### config.mk
export PLATFORM = asap7
export DESIGN_NAME = vend_ctrl
export DESIGN_NICKNAME = d
export VERILOG_FILES = /design/src/rtl/vend_ctrl.sv
export SDC_FILE = /design/constraint.sdc
export NUM_CORES = 1
export LEC_CHECK = 0
export BUFFER_PORTS_ARGS = -buffer_cell BUFx2_ASAP7_75t_R
export CAP_MARGIN = 10
export CORE_ASPECT_RATIO = 0.6
export CORE_MARGIN = 1.2
export CORE_UTILIZATION = 55
export CORNER = BC
export CTS_BUF_LIST = BUFx16f_ASAP7_75t_R
export DETAILED_ROUTE_END_ITERATION = 10
export HOLD_SLACK_MARGIN = 12.0
export PLACE_DENSITY = 0.73
export REMOVE_ABC_BUFFERS = 1
export SLEW_MARGIN = 25
export SYNTH_ARGS = -nofsm -noshare
export SYNTH_HDL_FRONTEND = slang
export SYNTH_SLANG_ARGS = --single-unit
### constraint.sdc
# times in ps, capacitances in fF
create_clock -name clk -period 520 [get_ports clk]
set_clock_uncertainty 15 [all_clocks]
set_input_delay 52 -clock clk [delete_from_list [all_inputs] [get_ports clk]]
set_output_delay 52 -clock clk [all_outputs]
set_load 5 [all_outputs]
### src/rtl/vend_ctrl.sv
// Coin-operated vending controller: collects credit in 50-cent units,
// vends at PRICE, waits for the dispenser to acknowledge, then pays out
// change one coin per cycle. Cancel or inactivity refunds the credit.
module vend_ctrl #(
    parameter int PRICE      = 3,
    parameter int MAX_CREDIT = 7,
    parameter int TIMEOUT    = 255,
    parameter int CW         = $clog2(MAX_CREDIT + 1)
) (
    input  logic          clk,
    input  logic          rst_n,
    input  logic [1:0]    coin,
    input  logic          cancel,
    input  logic          dispense_ack,
    output logic          dispense,
    output logic          change_pulse,
    output logic          coin_reject,
    output logic [CW-1:0] credit,
    output logic          busy
);

    // Sum must hold credit plus a 4-unit coin without wrapping.
    localparam int SW = (CW + 1 > 3) ? CW + 1 : 3;
    localparam int TW = (TIMEOUT < 2) ? 1 : $clog2(TIMEOUT + 1);

    localparam logic [SW-1:0] MAXS   = SW'(MAX_CREDIT);
    localparam logic [SW-1:0] PRICES = SW'(PRICE);
    localparam logic [TW-1:0] TLIM   = TW'(TIMEOUT - 1);

    typedef enum logic [1:0] {
        IDLE   = 2'd0,
        VEND   = 2'd1,
        CHANGE = 2'd2
    } state_t;

    state_t         state;
    logic [TW-1:0]  tcnt;
    logic [SW-1:0]  coin_val;
    logic [SW-1:0]  sum;

    // Coin value in units and the tentative new credit.
    always_comb begin
        coin_val = '0;
        case (coin)
            2'b01:   coin_val = SW'(1);
            2'b10:   coin_val = SW'(2);
            2'b11:   coin_val = SW'(4);
            default: coin_val = '0;
        endcase
        sum = SW'(credit) + coin_val;
    end

    // Controller FSM with registered outputs.
    always_ff @(posedge clk or negedge rst_n) begin
        if (!rst_n) begin
            state        <= IDLE;
            credit       <= '0;
            tcnt         <= '0;
            dispense     <= 1'b0;
            change_pulse <= 1'b0;
            coin_reject  <= 1'b0;
            busy         <= 1'b0;
        end else begin
            coin_reject  <= 1'b0;
            change_pulse <= 1'b0;
            case (state)
                IDLE: begin
                    if (cancel) begin
                        // Cancel wins over a coin in the same cycle.
                        if (coin != 2'b00) coin_reject <= 1'b1;
                        tcnt <= '0;
                        if (credit != '0) begin
                            state <= CHANGE;
                            busy  <= 1'b1;
                        end
                    end else if (coin != 2'b00) begin
                        if (sum > MAXS) begin
                            coin_reject <= 1'b1;
                        end else begin
                            tcnt <= '0;
                            if (sum >= PRICES) begin
                                state    <= VEND;
                                dispense <= 1'b1;
                                busy     <= 1'b1;
                                credit   <= CW'(sum - PRICES);
                            end else begin
                                credit <= CW'(sum);
                            end
                        end
                    end else if (credit == '0) begin
                        tcnt <= '0;
                    end else if (TIMEOUT != 0) begin
                        if (tcnt == TLIM) begin
                            tcnt  <= '0;
                            state <= CHANGE;
                            busy  <= 1'b1;
                        end else begin
                            tcnt <= tcnt + TW'(1);
                        end
                    end
                end
                VEND: begin
                    if (coin != 2'b00) coin_reject <= 1'b1;
                    if (dispense_ack) begin
                        dispense <= 1'b0;
                        if (credit != '0) begin
                            state <= CHANGE;
                        end else begin
                            state <= IDLE;
                            busy  <= 1'b0;
                        end
                    end
                end
                CHANGE: begin
                    if (coin != 2'b00) coin_reject <= 1'b1;
                    if (credit != '0) begin
                        change_pulse <= 1'b1;
                        credit       <= credit - CW'(1);
                        // Leave on the same edge as the last coin so busy drops with credit.
                        if (credit == CW'(1)) begin
                            state <= IDLE;
                            busy  <= 1'b0;
                        end
                    end else begin
                        state <= IDLE;
                        busy  <= 1'b0;
                    end
                end
                default: begin
                    state    <= IDLE;
                    busy     <= 1'b0;
                    dispense <= 1'b0;
                end
            endcase
        end
    end

endmodule

== After elaboration in Yosys (flattened, before gate mapping) ==
Cells that the tools add are included.

* Bitwise operators: 1
* Add/subtract/negate cells: 4
* Eq/ne operators: 21
* Multiplexer cells: 47
* Reduce and logical (&&, ||, !) cells: 11
* Magnitude comparators: 2

{| class="wikitable"
|+ Operator list
! operator !! number
|-
| 8-bit two-way mux || 5
|-
| 2-bit two-way mux || 11
|-
| 1-bit two-way mux || 20
|-
| 4-bit != test, second input constant || 4
|-
| 3-bit two-way mux || 5
|-
| 2-bit != test, second input constant || 7
|-
| 3-bit != test, second input constant || 3
|-
| 3-bit one-hot mux with 3 select lines || 1
|-
| 8-bit by 1-bit adder with 8-bit output, second input constant || 1
|-
| 8-bit == test, second input constant || 1
|-
| 8-bit AND reduction || 1
|-
| 7-bit AND reduction || 1
|-
| 2-bit == test, second input constant || 3
|-
| 1-bit one-hot mux with 3 select lines || 2
|-
| 2-bit one-hot mux with 3 select lines || 1
|-
| 3-bit one-hot mux with 2 select lines || 1
|-
| 6-bit AND reduction || 1
|-
| 5-bit AND reduction || 1
|-
| 3-bit by 3-bit adder with 4-bit output || 1
|-
| 2-bit by 1-bit == test with 1-bit output, second input constant || 2
|-
| 4-bit by 2-bit greater-or-equal comparator with 1-bit output, second input constant || 1
|-
| 4-bit by 3-bit greater-than comparator with 1-bit output, second input constant || 1
|-
| 2-bit nonzero test || 2
|-
| 3-bit by 1-bit == test with 1-bit output, second input constant || 1
|-
| 9 further kinds || 9
|}

* Output and inout bits: 7
* Logic and storage cells: 93
* Bits in registers: 17
* Bits of input ports: 6

== Logic depth before layout (Yosys ltp) ==
Gate-level depths: netlist of the first run.

* Depth after elaboration: 9
* Depth in mapped cells: 11
* Mapped depth without buffers: 10

== Worst setup path after synthesis of the first run ==
No wires, ideal clock.

* Kind: input-to-reg
* Start point: input coin[0]
* End point: register credit[0]
* Data arrival time: 291.3 ps
* Library setup time: 5.9 ps
* Path slack: 207.7 ps
* Path buffers: 1
* Cell stages on the path: 10
* Required time: 499.1 ps
* Cell sequence: BUFx3 -> INVx1 -> OR3x1 -> AO21x1 -> FAx1 -> OR2x2 -> XNOR2x2 -> XNOR2x2 -> AO21x1 -> OA211x2

* Word-level cells in the longest chain between the ends: 9
* Elaborated cells between the ends (all ways): 17
* Classes of those cells: add/sub: 2; order compare: 2; eq/ne: 5; mux: 6; reduce/logical: 2

{| class="wikitable"
|+ RTL lines
! element !! RTL line !! text
|-
| start, declared || 12 || <nowiki>input logic [1:0] coin,</nowiki>
|-
| 2-bit == test or 2-bit by 1-bit == test with 1-bit output (tied branches) || 44 || <nowiki>case (coin)</nowiki>
|-
| 3-bit one-hot mux with 3 select lines || 44 ||
|-
| 3-bit by 3-bit adder with 4-bit output || 50 || <nowiki>sum = SW'(credit) + coin_val;</nowiki>
|-
| 4-bit by 2-bit greater-or-equal comparator with 1-bit output or 3-bit by 2-bit subtractor with 3-bit output (tied branches) || 81, 85 ||
|-
| 3-bit two-way mux || 81 || <nowiki>if (sum >= PRICES) begin</nowiki>
|-
| 3-bit two-way mux || 77 || <nowiki>if (sum > MAXS) begin</nowiki>
|-
| 3-bit two-way mux || 76 || <nowiki>end else if (coin != 2'b00) begin</nowiki>
|-
| 3-bit two-way mux || 68 || <nowiki>if (cancel) begin</nowiki>
|-
| 3-bit one-hot mux with 2 select lines || 66 || <nowiki>case (state)</nowiki>
|-
| end signal, assigned || 85 || <nowiki>credit <= CW'(sum - PRICES);</nowiki>
|-
| end signal, assigned || 87 || <nowiki>credit <= CW'(sum);</nowiki>
|-
| end signal, assigned || 118 || <nowiki>credit <= credit - CW'(1);</nowiki>
|-
| end, declared || 18 || <nowiki>output logic [CW-1:0] credit,</nowiki>
|}

Several ways; a longest one is shown, not always the timed one. The select of a mux whose other input is x is not followed.
A chain may end at the register's enable or synchronous reset.

== Worst setup path in the final report of the first run ==
* Start point: register credit[0]
* End point: register credit[0]

* Word-level cells in the longest chain between the ends: 7
* Elaborated cells between the ends (all ways): 15
* Classes of those cells: add/sub: 3; order compare: 2; eq/ne: 2; mux: 6; reduce/logical: 2

{| class="wikitable"
|+ RTL lines
! element !! RTL line
|-
| 3-bit by 3-bit adder with 4-bit output || 50
|-
| 4-bit by 2-bit greater-or-equal comparator with 1-bit output or 3-bit by 2-bit subtractor with 3-bit output (tied branches) || 81, 85
|-
| 3-bit two-way mux || 81
|-
| 3-bit two-way mux || 77
|-
| 3-bit two-way mux || 76
|-
| 3-bit two-way mux || 68
|-
| 3-bit one-hot mux with 2 select lines || 66
|}

Several ways; a longest one is shown, not always the timed one. The select of a mux whose other input is x is not followed.

==> results of run 1 <==
metal layers:
layer / share of wire, % / global-route usage (%) / wire (µm) / vias to the layer above
M1: - / - / - / 502
M2: 47 / 15.4 / 146 / 710
M3: 42 / 10.6 / 131 / 69
M4: 8.7 / 2.03 / 27 / 7
M5: 1.9 / 1.03 / 6 / 0
M6: 0 / 0 / 0 / 0
M7: 0 / 0 / 0 / -
state kept, by name (all words and copies together), names as in the netlist:
signal,count
tcnt,8
change_pulse,1
coin_reject,1
dispense,1
credit,3
state,2
busy,1
worst paths after layout:
kind                       startpoint  cells after the start   endpoint  slack [ps]
setup / recovery            credit[0]                      8  credit[0]         208
hold / removal                  rst_n                      1   state[1]          16
setup reg to reg            credit[0]                      8  credit[0]         208
hold reg to reg              dispense                      1   dispense          25
max in group asynchronous       rst_n                      1   state[0]         463
min in group clk             dispense                      1   dispense          25
area by class of cell:
class / instances / area, µm² / share of cell area [%]
Multi-Input combinational cell: 96 / 10.1 / 48.3
Sequential cell: 17 / 6.44 / 30.9
Clock buffer: 3 / 0.962 / 4.62
Timing Repair Buffer: 12 / 0.875 / 4.20
Tap cell: 30 / 0.875 / 4.20
Inverter: 18 / 0.816 / 3.92
Tie cell: 17 / 0.744 / 3.57
Clock inverter: 1 / 0.0583 / 0.280
through the flow:
stage / cells / worst slack, ps / area (µm²)
finish: 194 / 208 / 20.8
global route: 194 / 198 / 20.8
CTS: 194 / 210 / 20.8
detailed placement: 190 / 188 / 19.8
global placement: 190 / 195 / 19.8
floorplan: 148 / 227 / 18.1
synth_stat cells (all sizes together):
master and number:
OA21 5, NAND2 11, OA211 2, NOR3 1, AO221 1, AO32 2, OR4 6, DFFASRHQN 17
INV 18, OA31 1, BUF 6, AND4 1, AOI21 2, NOR2 3, NAND3 1, AND2 4
MAJ 1, XOR2 4, OR2 5, AO21 14, TIEHI 1, AND3 10, OAI21 6, XNOR2 3
OR3 12, FA 1
power by group:
| group | switching, mW | internal, mW |
|---|---|---|
| registers | 0.0287 | 0.0679 |
| logic | 0.118 | 0.112 |
| clock network | 0.0206 | 0.0532 |
| total | 0.167 | 0.233 |
worst max-delay path, cell delays in order (launching register included):
cell and delay, ps:
DFFASRHQNx1 62, OR3x1 29, AO21x1 19, FAx1 61, OR2x2 34, XNOR2x2 23, XNOR2x2 24, AO21x1 14
OA211x2 26
cells by family after synthesis:
kind of cell	after synthesis	synth area share, %
compound gates	33	19.5
xor+xnor	7	6.23
fa+ha+maj	2	1.86
buf+inv	24	8.09
flops	17	35.8
other cells	1	0.243
simple gates	54	28.3
==> summary.txt, run 1 <==
STA
  – Relative slew slack: between 70 and 80%
  – Fin. max-slew vios: 0
  – Setup TNS: 0 ps
  – Post-route minimum period: between 300 and 400 ps
  – RSZ-0062 raised after global routing: no
  – Achievable Freq: roughly 3200 MHz
  – Final Cycle Share: 60.0%
  – Slew @ Worst Pin: 72.2 ps
  – Final Setup Violations: 0
  – Final hold violations: 0
  – WHS: between 15 and 20 ps

Global route
  – Largest net degree at the start of global routing: 18
  – Global-route wire length before repair: 518 µm
  – Gr ovfl total: 0
  – Vias in the first global route: 1,126
  – Gr usage total: under 10%

Power
  – VDD IR-drop max: 4.15 mV
  – P per Cell Area: 19,200 nW/µm²
  – Total power: 0.400 mW
  – Pleak: 11.0 nW

Routing
  – Wire per inst: about 1.6 µm
  – Post-Route WL: slightly above 300 µm
  – Vias per std cell: 6.64
  – DR vias: 1,288
  – Antenna Nets Post-Route: 0
  – Starting DRC count in detailed routing: 42
  – Drt drc: 0
  – Pre-antenna DRT Iters: 2

Layout
  – Final nets: 172
  – Antenna cells: 0
  – Area Growth Syn to Fin: 15.7%
  – Core Util, Final: between 70% and 80%
  – Fillcell total: between 150 and 200
  – Commonest non-fill, non-tap cells in the layout: 17 x DFFASRHQNx1, 17 x TIEHIx1, 16 x INVx1
  – Layout cell share with drive strength beyond 1: 28.0%

Logic synthesis
  – Most area-consuming cells after synthesis: DFFASRHQNx1 36%, AO21x1 6.3%, OR3x1 5.8%, NAND2x1 4.9%, AND3x1 4.4%
  – YS warnings: 1
  – Yosys reg bits: 17
  – Synth cell types: 32
  – Post-Syn Area: 18.0 µm²
  – Synth area leader: DFFASRHQNx1
  – Cell count after synthesis: 138
  – Avg Cell Area, Syn: 0.131 µm²
  – Post-synthesis sequential area ratio: roughly 36%
  – Share of the synthesized area in the top cell type: 35.8%

Clock tree
  – Clk root buf: BUFx16f
  – Hold_buf cts: 0
  – H-tree Lvls: 1
  – Num CTS Buffers: 3
  – Reg clk slew, reported paths: roughly 7.5 ps
  – CTS max path bufs: 2
  – CTS tree: done
  – Clock sink count: 17
  – Resized Gates After CTS: 0
  – Setup Buffers After CTS: 0
  – Worst-skew pair later-pin latency: 28 ps

Critical path
  – WP data required: 528 ps
  – WS Path Type: reg2reg
  – WP data arrival: 320 ps
  – Critical Path End Type: register
  – Startpoint types: register
  – Worst-path fanout max: 9

Placement
  – Placer Congestion: 0.535
  – Hpwl dp: 245 µm
  – Port Buf Inserts: 12

Die
  – Row count: 15
  – # IOs: 13
  – Die X: 9.79 µm
  – Initial Util: 60.6%
  – Die H: 6.83 µm
  – Full die area: roughly 67 µm²
  – CORE AREA: 29.7 µm²

Hold path
  – Hold Crit Class: in2async

Run
  – Max-cap viol count: 0

Outcome
  – Status: complete, no violations
Note: power is estimated with default switching activity, not from simulation.
==> run 2, diff against run 1 <==
Settings changed: ABC_AREA set to 1, CORE_UTILIZATION 55 to 53, PLACE_DENSITY 0.73 to 0.74.
Clock period 520 ps to 270 ps, I/O delays scaled along.
==> run 2 against run 1 <==
Maximum frequency is 27% higher. Worst hold slack worse by 4.0 ps. Non-clock buffer count grew 9. First-iteration DRC count decreased by 29%. Cell count up 13%. Combinational power increased by 130%. Total power grew 110%.
==> summary.txt, run 2 <==
STA
  – RSZ-0062 raised after global routing: no
  – Setup TNS: 0 ps
  – Relative slew slack: 82.5%
  – Final Cycle Share: 90.7%
  – Final Setup Violations: 0
  – Slew @ Worst Pin: 56.1 ps
  – Final hold violations: 0
  – Achievable Freq: 4080 MHz
  – Post-route minimum period: 245 ps
  – Fin. max-slew vios: 0

Layout
  – Antenna cells: 0
  – Number of flip-flops under the largest register name: 8
  – Commonest non-fill, non-tap cells in the layout: 22 x INVx1, 17 x DFFASRHQNx1, 17 x TIEHIx1
  – Post-route insts no fill: between 200 and 250
  – Area Growth Syn to Fin: 21.3%
  – Top Registers: tcnt (8), credit (3), state (2)
  – Most flop-heavy register: tcnt
  – Commonest non-fill, non-tap cell in the layout: INVx1
  – Final nets: 195
  – Layout cell share with drive strength beyond 1: 36.4%
  – Fillcell total: 167

Global route
  – M2 global-route usage: 18.1%
  – Global-route wire length before repair: 592 µm
  – Vias in the first global route: 1,233
  – Grt M4 use: 2.49%
  – Gr ovfl total: 0
  – Largest net degree at the start of global routing: 18
  – M3 global-route usage: 10.9%
  – Gr usage total: 6.60%
  – Gr busiest metal: M2

Critical path
  – WP buf/inv: 1
  – CP max-delay cell: DFFASRHQNx1
  – RR Startpoint: credit[0]
  – Most frequent CP cell: NAND2x1
  – WP data required: 270 ps
  – Reg-to-reg endpoint: tcnt[4]
  – Flop2flop setup slack: 25 ps
  – Worst-path fanout max: 3
  – Worst R2R Path Depth: 9
  – Critical Path End Type: register
  – WP data arrival: 245 ps
  – Critical Path Source: credit[0]
  – CP Depth: 9
  – Worst Setup EP: tcnt[4]
  – Critical path cell sequence: OAI21x1, NAND2x1, FAx1, BUFx3, AO21x1, NOR2x1, NAND2x1, OR4x1, AND3x2
  – Startpoint types: register
  – CP max stage delay: around 46 ps
  – WS Path Type: reg2reg
  – Largest delay share family, worst path: simple AND/OR/NAND/NOR gates

Logic synthesis
  – Yosys reg bits: 17
  – Synth area leader: DFFASRHQNx1
  – Share of the synthesized area in the top cell type: 34.6%
  – YS warnings: 1
  – Async S/R FF share, synth: 100%
  – Post-Syn Area: 18.6 µm²
  – Synth cell types: 30
  – Post-synthesis sequential area ratio: 34.6%
  – Top-count cell post-synth: INVx1
  – Most area-consuming cells after synthesis: DFFASRHQNx1 35%, NAND2x1 7.0%, OAI21x1 5.6%, OA21x2 5.5%, INVx1 5.2%
  – Top post-synthesis cells by count: 22 x INVx1, 17 x DFFASRHQNx1, 15 x NAND2x1
  – Cell count after synthesis: 149
  – Avg Cell Area, Syn: 0.125 µm²
  – Post-synth top flop: DFFASRHQNx1

Die
  – # IOs: 13
  – Die X: a little over 10 µm
  – Initial Util: 57.1%
  – Row count: 16
  – CORE AREA: roughly 33 µm²
  – Full die area: between 70 and 80 µm²
  – Die H: 6.99 µm

Clock tree
  – Clk root buf: BUFx16f
  – Reg clk slew, reported paths: 8 ps
  – Num CTS Buffers: 3
  – Worst-skew pair later-pin latency: 29 ps
  – Setup Buffers After CTS: 0
  – CTS max path bufs: 2
  – H-tree Lvls: 1
  – CTS tree: done
  – Clock sink count: 17

Routing
  – Pre-antenna DRT Iters: 2
  – Wire per inst: 1.63 µm
  – DR vias: 1,379
  – Starting DRC count in detailed routing: 30
  – Antenna Nets Post-Route: 0
  – Drt drc: 0
  – Post-Route WL: 356 µm
  – Vias per std cell: 6.30

Outcome
  – Status: complete, no violations

Run
  – Max-cap viol count: 0

Placement
  – DP Cell Count: 213
  – Hpwl dp: 287 µm
  – Placer Congestion: 0.541
  – Port Buf Inserts: 12

Power
  – VDD IR-drop max: 10.5 mV
  – P per Cell Area: ~37,000 nW/µm²
  – Pleak: approximately 12 nW

Hold path
  – Hold Crit Class: in2async
[run 2: routing by layer]
| metal | routed length [µm] | part of all wire, % |
|---|---|---|
| M4 | 44 | 12 |
| M2 | 159 | 45 |
| M5 | 3 | 0.84 |
| M6 | 0 | 0 |
| M3 | 148 | 42 |
| M7 | 0 | 0 |
[run 2: repair_timing]
action	CTS	global route
resized for setup	0	0
hold buffers	2	0
endpoints found under the hold margin	17	0
setup endpoints to repair	0	0
[run 2: how the worst min path moves through the flow]
stage | startpoint | to | slack [ps] | cells after the start
3_5_place_dp | rst_n | tcnt[1] | 20 | 1
4_1_cts | rst_n | tcnt[1] | 13 | 3
6_report | rst_n | tcnt[1] | 12 | 3
5_1_grt | rst_n | busy | 14 | 3
3_3_place_gp | rst_n | tcnt[1] | 19 | 1
2_1_floorplan | rst_n | busy | -5 | 0
[run 2: kinds of logic after synthesis]
family | share of synthesized area, %
AO/OA/AOI/OAI | 21.4
buffers and inverters | 10.6
flip-flops | 34.6
adder cells (fa/ha/maj) | 1.10
XOR/XNOR | 2.58
AND/OR/NAND/NOR | 29.5
other | 0.235
[run 2: power breakdown]
part	internal, mW	switching [mW]	leakage (nW)
Clock	0.102	0.0407	1.01
Combinational	0.228	0.306	9.21
Sequential	0.130	0.0310	1.86
Total	0.460	0.378	12.1
[run 2: final cells by class]
| cell class | instances | area, µm² | share of cell area, % |
|---|---|---|---|
| timing repair buffer | 21 | 1.63 | 7.23 |
| tap | 32 | 0.933 | 4.13 |
| inverter | 33 | 1.66 | 7.35 |
| tie | 17 | 0.744 | 3.29 |
| clock buffer | 3 | 0.962 | 4.26 |
| clock inverter | 1 | 0.0583 | 0.258 |
| sequential | 17 | 6.44 | 28.5 |
| multi-input combinational | 95 | 10.2 | 45.0 |
[run 2: through the flow]
step | utilization (%) | hold WS [ps] | cell area [µm²] | worst slack [ps] | power (mW)
5_1_grt | 69.2 | 13.8 | 22.6 | 18.7 | 0.868
3_3_place_gp | 65.6 | 19.3 | 21.4 | 12.1 | 0.686
3_5_place_dp | 65.6 | 19.5 | 21.4 | 6.63 | 0.690
4_1_cts | 69.2 | 12.9 | 22.6 | 27.2 | 0.837
2_1_floorplan | - | -4.90 | 19.0 | -9.02 | 0.598
6_report | 69.2 | 11.7 | 22.6 | 25.0 | 0.838
[run 2: worst min-delay path: stages]
cell and delay (ps):
BUFx2 10, BUFx2 11, BUFx2 30
